$ cat src/rtl/core_pkg.sv
// Shared types for the RV32 pipeline: ALU opcodes, forwarding selects
// and the E-stage control bundle.
package core_pkg;

    typedef enum logic [2:0] {
        ALU_ADD   = 3'b000,
        ALU_SUB   = 3'b001,
        ALU_AND   = 3'b010,
        ALU_OR    = 3'b011,
        ALU_XOR   = 3'b100,
        ALU_PASSB = 3'b101,
        ALU_SLL   = 3'b110,
        ALU_SRL   = 3'b111
    } alu_op_e;

    typedef enum logic [1:0] {
        FWD_RF = 2'b00,
        FWD_W  = 2'b01,
        FWD_M  = 2'b10
    } fwd_sel_e;

    typedef struct packed {
        logic       reg_write;
        logic       mem_write;
        logic       jump;
        logic       branch;
        logic       alu_src;
        logic [1:0] result_src;
        alu_op_e    alu_ctrl;
    } ctrl_e_t;

    // All-zero control is a harmless add with no side effects.
    localparam ctrl_e_t CTRL_BUBBLE = '0;

endpackage

$ cat src/rtl/fwd_mux.sv
// Operand forwarding mux: register file value, W-stage result or
// M-stage ALU result. The reserved select falls back to the register file.
module fwd_mux
    import core_pkg::*;
#(
    parameter int W = 32
) (
    input  logic [1:0]   sel,
    input  logic [W-1:0] rf,
    input  logic [W-1:0] w,
    input  logic [W-1:0] m,
    output logic [W-1:0] y
);

    always_comb begin
        y = rf;
        case (sel)
            FWD_W:   y = w;
            FWD_M:   y = m;
            default: y = rf;
        endcase
    end

endmodule

$ cat src/rtl/id_ex_stage.sv
// Decode/Execute pipeline register with stall, flush and the
// E-stage operand forwarding / immediate-select muxes.
module id_ex_stage
    import core_pkg::*;
#(
    parameter int DATA_WIDTH = 32,
    parameter int REG_ADDR_W = 5
) (
    input  logic                  clk,
    input  logic                  rst,
    input  logic                  StallE,
    input  logic                  FlushE,
    input  logic                  RegWriteD,
    input  logic                  MemWriteD,
    input  logic                  JumpD,
    input  logic                  BranchD,
    input  logic                  ALUSrcD,
    input  logic [1:0]            ResultSrcD,
    input  logic [2:0]            ALUctrlD,
    input  logic [DATA_WIDTH-1:0] RD1D,
    input  logic [DATA_WIDTH-1:0] RD2D,
    input  logic [DATA_WIDTH-1:0] ImmExtD,
    input  logic [DATA_WIDTH-1:0] PCD,
    input  logic [DATA_WIDTH-1:0] PCPlus4D,
    input  logic [REG_ADDR_W-1:0] Rs1D,
    input  logic [REG_ADDR_W-1:0] Rs2D,
    input  logic [REG_ADDR_W-1:0] RdD,
    input  logic [1:0]            ForwardAE,
    input  logic [1:0]            ForwardBE,
    input  logic [DATA_WIDTH-1:0] ALUResultM,
    input  logic [DATA_WIDTH-1:0] ResultW,
    output logic                  RegWriteE,
    output logic                  MemWriteE,
    output logic                  JumpE,
    output logic                  BranchE,
    output logic [1:0]            ResultSrcE,
    output logic [2:0]            ALUctrlE,
    output logic [DATA_WIDTH-1:0] PCE,
    output logic [DATA_WIDTH-1:0] PCPlus4E,
    output logic [DATA_WIDTH-1:0] ImmExtE,
    output logic [REG_ADDR_W-1:0] Rs1E,
    output logic [REG_ADDR_W-1:0] Rs2E,
    output logic [REG_ADDR_W-1:0] RdE,
    output logic                  ValidE,
    output logic [DATA_WIDTH-1:0] SrcAE,
    output logic [DATA_WIDTH-1:0] SrcBE,
    output logic [DATA_WIDTH-1:0] WriteDataE
);

    ctrl_e_t               ctrl_q, ctrl_d;
    logic                  valid_q, valid_d;
    logic [DATA_WIDTH-1:0] rd1_q, rd1_d;
    logic [DATA_WIDTH-1:0] rd2_q, rd2_d;
    logic [DATA_WIDTH-1:0] imm_q, imm_d;
    logic [DATA_WIDTH-1:0] pc_q, pc_d;
    logic [DATA_WIDTH-1:0] pc4_q, pc4_d;
    logic [REG_ADDR_W-1:0] rs1_q, rs1_d;
    logic [REG_ADDR_W-1:0] rs2_q, rs2_d;
    logic [REG_ADDR_W-1:0] rd_q, rd_d;

    // Priority: reset, then flush (beats stall), then stall, then load.
    always_comb begin
        ctrl_d  = ctrl_q;
        valid_d = valid_q;
        rd1_d   = rd1_q;
        rd2_d   = rd2_q;
        imm_d   = imm_q;
        pc_d    = pc_q;
        pc4_d   = pc4_q;
        rs1_d   = rs1_q;
        rs2_d   = rs2_q;
        rd_d    = rd_q;
        if (rst || FlushE) begin
            ctrl_d  = CTRL_BUBBLE;
            valid_d = 1'b0;
            rd1_d   = '0;
            rd2_d   = '0;
            imm_d   = '0;
            pc_d    = '0;
            pc4_d   = '0;
            rs1_d   = '0;
            rs2_d   = '0;
            rd_d    = '0;
        end else if (!StallE) begin
            ctrl_d.reg_write  = RegWriteD;
            ctrl_d.mem_write  = MemWriteD;
            ctrl_d.jump       = JumpD;
            ctrl_d.branch     = BranchD;
            ctrl_d.alu_src    = ALUSrcD;
            ctrl_d.result_src = ResultSrcD;
            ctrl_d.alu_ctrl   = alu_op_e'(ALUctrlD);
            valid_d = 1'b1;
            rd1_d   = RD1D;
            rd2_d   = RD2D;
            imm_d   = ImmExtD;
            pc_d    = PCD;
            pc4_d   = PCPlus4D;
            rs1_d   = Rs1D;
            rs2_d   = Rs2D;
            rd_d    = RdD;
        end
    end

    always_ff @(posedge clk) begin
        ctrl_q  <= ctrl_d;
        valid_q <= valid_d;
        rd1_q   <= rd1_d;
        rd2_q   <= rd2_d;
        imm_q   <= imm_d;
        pc_q    <= pc_d;
        pc4_q   <= pc4_d;
        rs1_q   <= rs1_d;
        rs2_q   <= rs2_d;
        rd_q    <= rd_d;
    end

    fwd_mux #(.W(DATA_WIDTH)) u_fwd_a (
        .sel (ForwardAE),
        .rf  (rd1_q),
        .w   (ResultW),
        .m   (ALUResultM),
        .y   (SrcAE)
    );

    fwd_mux #(.W(DATA_WIDTH)) u_fwd_b (
        .sel (ForwardBE),
        .rf  (rd2_q),
        .w   (ResultW),
        .m   (ALUResultM),
        .y   (WriteDataE)
    );

    assign SrcBE      = ctrl_q.alu_src ? imm_q : WriteDataE;

    assign RegWriteE  = ctrl_q.reg_write;
    assign MemWriteE  = ctrl_q.mem_write;
    assign JumpE      = ctrl_q.jump;
    assign BranchE    = ctrl_q.branch;
    assign ResultSrcE = ctrl_q.result_src;
    assign ALUctrlE   = ctrl_q.alu_ctrl;
    assign ValidE     = valid_q;
    assign PCE        = pc_q;
    assign PCPlus4E   = pc4_q;
    assign ImmExtE    = imm_q;
    assign Rs1E       = rs1_q;
    assign Rs2E       = rs2_q;
    assign RdE        = rd_q;

endmodule

$ cat config.mk
export PLATFORM = asap7
export DESIGN_NAME = id_ex_stage
export DESIGN_NICKNAME = d
export VERILOG_FILES = /design/src/rtl/core_pkg.sv /design/src/rtl/fwd_mux.sv /design/src/rtl/id_ex_stage.sv
export SDC_FILE = /design/constraint.sdc
export NUM_CORES = 1
export LEC_CHECK = 0
export BUFFER_PORTS_ARGS = -buffer_cell BUFx2_ASAP7_75t_R
export CAP_MARGIN = 5
export CELL_PAD_IN_SITES_DETAIL_PLACEMENT = 1
export CELL_PAD_IN_SITES_GLOBAL_PLACEMENT = 1
export CORE_MARGIN = 1
export CORE_UTILIZATION = 40
export CORNER = TC
export CTS_BUF_LIST = BUFx16f_ASAP7_75t_R
export CTS_CLUSTER_DIAMETER = 40
export DETAILED_ROUTE_END_ITERATION = 12
export GPL_ROUTABILITY_DRIVEN = 0
export PLACE_DENSITY = 0.95
export SLEW_MARGIN = 20
export SYNTH_ARGS = -nofsm -noshare
export SYNTH_HDL_FRONTEND = slang
export SYNTH_HIERARCHICAL = 1
export SYNTH_MINIMUM_KEEP_SIZE = 0
export SYNTH_SLANG_ARGS = --single-unit
$ cat constraint.sdc
# times in ps, capacitances in fF
create_clock -name clk -period 450 [get_ports clk]
set_input_delay 90 -clock clk [delete_from_list [all_inputs] [get_ports clk]]
set_output_delay 90 -clock clk [all_outputs]
set_load 2 [all_outputs]
Word level (Yosys, flattened, before mapping):

Index checks and enable logic that the tools add are counted.

* reductions and logical operators: 1
* eq/ne operators: 4
* muxes and demuxes: 3

Operator list (count)
* 32-bit case mux with 2 select lines: 2
* 32-bit two-way mux: 1
* 2-bit by 1-bit == test with 1-bit output, second input constant: 2
* 2-bit == test, second input constant: 2
* 1-bit logical OR: 1

* output and inout port bits: 217
* word-level logic and storage cells: 24
* register bits after elaboration: 186
* input bits: 257

Logic depth before layout (Yosys ltp):

Gate-level depths: netlist of run 1.

* depth in word-level cells: 3
* gate-level depth with buffers: 6
* mapped depth without buffers: 5

By module:

Netlist of run 1, hierarchy kept.

By module, submodules not included
* id_ex_stage: cells an instance 881, seq. area each 54.238 sq um, area an instance 112.047 sq um, times used 1
* fwd_mux: cells an instance 214, seq. area each 0.000 sq um, area an instance 19.960 sq um, times used 2

Worst setup path after synthesis of run 1:

Ideal clock, no wire load.

* kind: input port to output port
* start point: input port ForwardBE[1]
* end point: output port SrcBE[11]
* stages on the path: 6
* data arrival time: 228.3 ps
* path slack: 131.7 ps
* required time: 360.0 ps
* cell sequence: BUFx6f INVx4 BUFx2 OA211x2 AOI21x1 AO21x1

* cells in the longest elaborated chain, start to end: 3
* elaborated cells on any way between the ends: 4
* those cells by class: 2 x eq/ne; 2 x mux

Ends and longest elaborated chain
* start, declared: line id_ex_stage.sv:29 `input logic [1:0] ForwardBE,`
* 2-bit == test or 2-bit by 1-bit == test with 1-bit output (tied branches): line fwd_mux.sv:17 `case (sel)`
* 32-bit case mux with 2 select lines *: line fwd_mux.sv:17
* named net WriteDataE[11]: line id_ex_stage.sv:47 `output logic [DATA_WIDTH-1:0] WriteDataE`
* 32-bit two-way mux *: line id_ex_stage.sv:133 `assign SrcBE = ctrl_q.alu_src ? imm_q : WriteDataE;`
* end, declared: line id_ex_stage.sv:46 `output logic [DATA_WIDTH-1:0] SrcBE,`

Mark *: on every way through the listed nets, which the timed path passes. The rest lies on a longest branch.

Worst setup path in the final report of run 1:

* start point: input port ForwardBE[0]
* end point: output port SrcBE[30]

* cells in the longest elaborated chain, start to end: 3
* elaborated cells on any way between the ends: 4
* those cells by class: 2 x eq/ne; 2 x mux

Ends and longest elaborated chain (line)
* 2-bit == test or 2-bit by 1-bit == test with 1-bit output (tied branches): fwd_mux.sv:17
* 32-bit case mux with 2 select lines *: fwd_mux.sv:17
* 32-bit two-way mux *: id_ex_stage.sv:133

Mark *: on every way between the ends. The rest lies on a longest branch, timed or not.

==> metrics.cfg, run 1 <==
[floorplanning]
dieHeight_um = 21.5
die-width_um = 21.5
die-area_um2 = 462
floorplan.rows = 71
core_um2 = 373
initial_core_util_pct = 40.8
i_o_pin_total = 474

[clocking]
holdBufCountCts = 0
clkSinkCount = 186
ctsResizeCount = 0
number_of_buffers_between_clock_root_and_the_deepest_sink = 2
cts_root_buffer = BUFx16f
worst_skew_pair_latency_ps = 63
cts.clk_slew.worst_paths_ps = 13
htree_levels = 4
tritoncts.num_buffers = 17
clock_tree_from_tritoncts = built
cts.repair_timing.setup_buffer_count = 0

[critical_path]
timing_worst_setup_path_type = in2out
worst_reg_to_reg_path_cell_count = 2
r2r_start = ctrl_q[5]
worstSetupStartpointType = input pin
end_kind = output pin
reg2reg_slack_ps = 277
cp-startpoint = ForwardBE[0]
critPathMaxFanout = 73
crit_arrival_ps = 320
critical_path.endpoint = SrcBE[30]
worst_ep_required_time_ps = 360
rr_endpoint = ctrl_q[5]

[grt]
grt_overflow_total = 0
number_of_global_route_vias_before_repair = 12900
grtUsageTotal_pct = 12.3
maximum_number_of_pins_on_one_net_before_global_route_repair = 187
grt_first_pass_wirelength_um = 7090

[finish]
final_nets = 1961
n_antenna_cell = 0
share_of_final_layout_standard_cells_stronger_than_drive_strength_1_pct = 55.8
layout.cells.most_common_list = BUFx2 (470), INVx1 (252), OA211x2 (248)
most_common_cell_after_layout_fill_and_taps_aside = BUFx2
area_delta_synth_final_pct = 24.9

[placement]
hpwl_um = 3760
port-buffer-count = 473

[detailed_routing]
antenna_violation_net_count_after_detailed_routing = 0
number_of_vias_after_detailed_routing = 13100
detailedRoute.firstIterationViolations = 336
drt_drc_violations_left = 0
routed_wl_um = 4850
wire_per_inst_um = 2.61
viasPerCell = 7.06
dr.pass1.iters = 6

[timing]
max_slew.worst_pin.slew_ps = 229
fin_skew_ps = 0
timing.final.hold_violations = 0
post-route-min-period_ps = 410
setup_violations = 0
whs_ps = 58.6
maxClockFrequency_ghz = 2.44
slew_viol_final = 0
timing.max_slew.rel_slack_pct = 28.4
timing.final.crit_share_pct = 91.2
rsz_0062_raised_after_global_routing = false
timing.setup.tns_ps = 0

[logic_synthesis]
post_synth_main_area_contributors = DFFHQNx1 (36%), OA211x2 (19%), OR2x2 (11%)
synth_cells = 1309
synth.avg_cell_area_um2 = 0.116
synth.net_count = 1566
ys_warn_count = 34
syn_area_um2 = 152
synth-seq-area-share_pct = 35.7
ys_types = 17
ff_latch_count_synth = 186
cell_taking_the_most_area_after_synthesis = DFFHQNx1
area_share_of_the_leading_cell_type_in_the_synthesized_netlist_pct = 35.7

[pwr]
ir_drop_uv = 3450
cell_pwr_density_nw_per_um2 = 7070
leakagePower_uw = 0.170

[hold_path]
min_path_type = in2reg

[status]
result_of_the_run = completed

[flow_run]
max_cap_viol_count = 0

where the power goes:
part	internal (µW)	total (µW)	switching, µW
Sequential	516	524	8.69
Clock	301	518	218
Combinational	150	300	150
Total	966	1340	376
cell families after synthesis:
family	count (synthesis)	synth area share, %
buffers and inverters	366	14.7
AND/OR/NAND/NOR	347	20.0
flip-flops	186	35.7
AO/OA/AOI/OAI	410	29.6
worst max-delay path, stage by stage:
cell     delay, ps
BUFx3           17
BUFx10          30
NAND2x1         40
OA211x2         36
AOI21x1         13
AO21x1          25
BUFx2           22
worst min-delay path by stage:
stage	depth (start not counted)	endpoint	slack (ps)	start
after detailed placement	2	ValidE	69	ValidE
after global routing	2	ctrl_q[5]	53	ALUSrcD
after global placement	2	ValidE	68	ValidE
final	2	ctrl_q[5]	59	ALUSrcD
after floorplan	2	ALUctrlE[1]	74	ALUctrlE[1]
after CTS	2	ctrl_q[5]	50	ALUSrcD
synthesized netlist by cell type:
cell type  count
AND2x2         2
AO21x1        96
AOI21x1       64
BUFx12f        8
BUFx2         74
BUFx3          6
BUFx4f        19
BUFx6f         7
DFFHQNx1     186
INVx1        249
INVx2          1
INVx4          2
NAND2x1       65
NOR2x1        97
OA211x2      248
OA21x2         2
OR2x2        183
area by class of cell:
type                       instances  area [µm²]
fill                            2704         183
sequential                       186        54.3
tap                              142        4.14
timing repair buffer             490        37.0
clock buffer                      19        6.09
inverter                         252        11.2
clock inverter                    13        1.88
multi-input combinational        757        75.3
metrics by stage:
stage,power (µW),util [%],setup WS (ps),instances,cell area (µm²)
6_report,1340,50.9,39.5,1859,190
5_1_grt,1380,50.9,29.4,1859,190
4_1_cts,1350,50.9,39.3,1859,190
3_5_place_dp,838,48.8,74.3,1827,182
3_3_place_gp,832,48.8,77.3,1827,182
2_1_floorplan,740,-,132,1309,152
metal layers:
metal	up-vias	global-route usage (%)	routed length, µm
M1	5020	-	-
M2	6889	24.5	1650
M3	933	22.9	2110
M4	278	7.33	678
M5	0	6.40	404
M6	0	0	0
M7	-	0	0
sequential cells by signal, indices dropped and copies added (netlist names), 2 cells and up:
name / cells
PCE: 32
ResultSrcE: 2
Rs2E: 5
rd2_q: 32
PCPlus4E: 32
ImmExtE: 32
RdE: 5
ALUctrlE: 3
rd1_q: 32
Rs1E: 5
Power figures use the tool's default switching activity.
==> inputs of run 2 (changes only) <==
Settings changed: SYNTH_HIERARCHICAL 1 to default, SYNTH_MINIMUM_KEEP_SIZE 0 to default.
==> run 2 against run 1 <==
Power is 0.18% lower. Critical path depth decreased by 1. Count of clock-buffer cells in the layout stayed put. Synthesized area down 9.1%. Via count is 6.9% lower. Cell count decreased by 12%. Sequential cell count unchanged. Register-to-register slack got worse by 4 ps. Largest cell class unchanged. Global-route usage up 0.55 points. Sequential share of layout area rose by 1.8 points. Wire length down 2.9%. Clock skew unchanged.
==> metrics.cfg, run 2 <==
[clocking]
clkSinkCount = 186  ; unchanged
tritoncts.num_buffers = 17  ; unchanged
ctsResizeCount = 0  ; unchanged
cts_root_buffer = BUFx16f
cts.repair_timing.setup_buffer_count = 0  ; unchanged
cts.clk_slew.worst_paths_ps = 15  ; +2 ps
holdBufCountCts = 0  ; unchanged
clock_tree_from_tritoncts = built
worst_skew_pair_latency_ps = 62  ; about the same
number_of_buffers_between_clock_root_and_the_deepest_sink = 2  ; unchanged
htree_levels = 4  ; unchanged

[logic_synthesis]
synth_cells = 1076  ; -18%
synth.net_count = 1333  ; -15%
cell_taking_the_most_area_after_synthesis = DFFHQNx1
ys_types = 15  ; -2
synth_flop_cell = DFFHQNx1
synth_most_common_cell = OA211x2
area_share_of_the_leading_cell_type_in_the_synthesized_netlist_pct = 39.3  ; +3.6 points
netlist_top_cells_count = OA211x2 (216), DFFHQNx1 (186), INVx1 (157)
synth-seq-area-share_pct = 39.3  ; +3.6 points
post_synth_main_area_contributors = DFFHQNx1 (39%), OA211x2 (18%), OR2x2 (9.6%)
ys_warn_count = 1  ; -97%
syn_area_um2 = 138  ; -9.1%
ff_latch_count_synth = 186  ; unchanged
ys_async_sr_fraction_pct = 0  ; unchanged
synth.avg_cell_area_um2 = 0.128  ; +11%

[status]
result_of_the_run = completed

[timing]
post-route-min-period_ps = 399  ; -11.9 ps
timing.setup.tns_ps = 0  ; unchanged
maxClockFrequency_ghz = 2.51  ; +3.0%
timing.final.hold_violations = 0  ; unchanged
setup_violations = 0  ; unchanged
slew_viol_final = 0  ; unchanged
timing.max_slew.rel_slack_pct = 29.9  ; +1.4 points
fin_skew_ps = 0  ; unchanged
rsz_0062_raised_after_global_routing = false
timing.final.crit_share_pct = 88.6  ; -2.6 points
max_slew.worst_pin.slew_ps = 224  ; -4.64 ps

[hold_path]
hold_path.startpoint = RD1D[29]
min_path_type = in2reg

[finish]
most_common_cell_after_layout_fill_and_taps_aside = BUFx2
stdcell_count = 1636  ; -12%
n_antenna_cell = 0  ; unchanged
share_of_final_layout_standard_cells_stronger_than_drive_strength_1_pct = 64.2  ; +8.4 points
layout.cells.most_common_list = BUFx2 (472), OA211x2 (216), DFFHQNx1 (185)
filler_cell_count = 2420  ; -11%
final_nets = 1744  ; -11%
area_delta_synth_final_pct = 29.3

[detailed_routing]
detailedRoute.firstIterationViolations = 447  ; +33%
wire_per_inst_um = 2.88  ; +10%
drt_drc_violations_left = 0  ; unchanged
viasPerCell = 7.46  ; +5.8%
dr.pass1.iters = 4  ; -2
routed_wl_um = 4710  ; -2.9%
number_of_vias_after_detailed_routing = 12200  ; -6.9%
antenna_violation_net_count_after_detailed_routing = 0  ; unchanged

[critical_path]
end_kind = output pin
timing_worst_setup_path_type = in2out
worstSetupStartpointType = input pin
crit_arrival_ps = 309  ; -12 ps
r2r_start = ctrl_q[5]
critPathMaxFanout = 24  ; -67%
cp-startpoint = ForwardBE[1]
worst_ep_required_time_ps = 360  ; about the same

[floorplanning]
initial_core_util_pct = 40.6  ; -0.16 points
floorplan.rows = 68  ; -4.2%
die-width_um = 20.6  ; -4.2%
core_um2 = 340  ; -8.7%
i_o_pin_total = 474  ; unchanged
dieHeight_um = 20.6  ; -4.2%
die-area_um2 = 424  ; -8.3%

[pwr]
cell_pwr_density_nw_per_um2 = 7510  ; +6.1%
ir_drop_uv = 4160  ; +21%
leakagePower_uw = 0.161  ; -5.5%
totalPowerFinal_uw = 1340  ; -0.18%

[placement]
hpwl_um = 3510  ; -6.6%
placed_cells = 1604  ; -12%
port-buffer-count = 473  ; unchanged

[grt]
grt_first_pass_wirelength_um = 6820  ; -3.8%
number_of_global_route_vias_before_repair = 11800  ; -8.8%
grt_overflow_total = 0  ; unchanged
maximum_number_of_pins_on_one_net_before_global_route_repair = 187  ; unchanged
grtUsageTotal_pct = 12.9  ; +0.55 points

[flow_run]
max_cap_viol_count = 0  ; unchanged

-- run 2: cell types whose count changed after synthesis, moves of 33 or more --
cell | before | now
INVx1 | 249 | 157
OR3x1 | 0 | 64
AOI21x1 | 64 | 0
AO21x1 | 96 | 0
NAND2x1 | 65 | 32
-- run 2: area by class of cell --
class	instances	area, µm²	share of cell area [%]
inverter	157	6.91	3.87
clock buffer	19	6.09	3.41
clock inverter	13	1.71	0.955
sequential	186	54.3	30.4
timing repair buffer	492	36.8	20.6
multi-input combinational	633	68.8	38.6
tap	136	3.97	2.22
-- run 2: stage by stage --
step	hold WS (ps)	utilization, %	setup WS (ps)	area (µm²)
2_1_floorplan	74.0	-	152	138
3_3_place_gp	67.5	50.2	61.8	171
3_5_place_dp	68.7	50.2	60.3	171
4_1_cts	54.7	52.5	60.2	179
5_1_grt	56.5	52.5	46.8	179
6_report	58.1	52.5	51.4	179
-- run 2: power breakdown --
part	internal, µW	switching [µW]	leakage, µW
clock network	301	216	0.0109
registers	516	9.96	0.0416
logic	157	140	0.108
total	974	366	0.161
-- run 2: critical path, cell delays in order --
cell    delay, ps
BUFx2          20
XOR2x2         65
BUFx6f         39
OA21x2         32
AO31x2         21
BUFx2          22
-- run 2: logic make-up after synthesis --
group / count (synthesis) / share of synthesized area (%)
AOI/OAI and AO/OA: 314 / 29.5
xor gates and xnor gates: 2 / 0.232
buffers and inverters: 257 / 10.9
DFF: 186 / 39.3
and+or+nand+nor: 317 / 20.1
-- run 2: path summary, 6_finish.rpt --
path	end	slack, ps	cells after the start
max	SrcBE[21]	51	6
min	rd1_q[29]	58	2
max reg2reg	ctrl_q[5]	273	3
min reg2reg	ValidE	68	2
-- run 2: routing by layer --
metal  vias to the layer above  share of wire, %  global-route usage, %  wire length, µm
M7                           -                 0                      0                0
M6                           2                 0                      0                0
M5                           4               5.0                   4.37              234
M4                         217                15                   8.46              706
M3                        1015                45                   24.6             2110
M2                        6480                35                   26.0             1650
M1                        4494                 -                      -                -
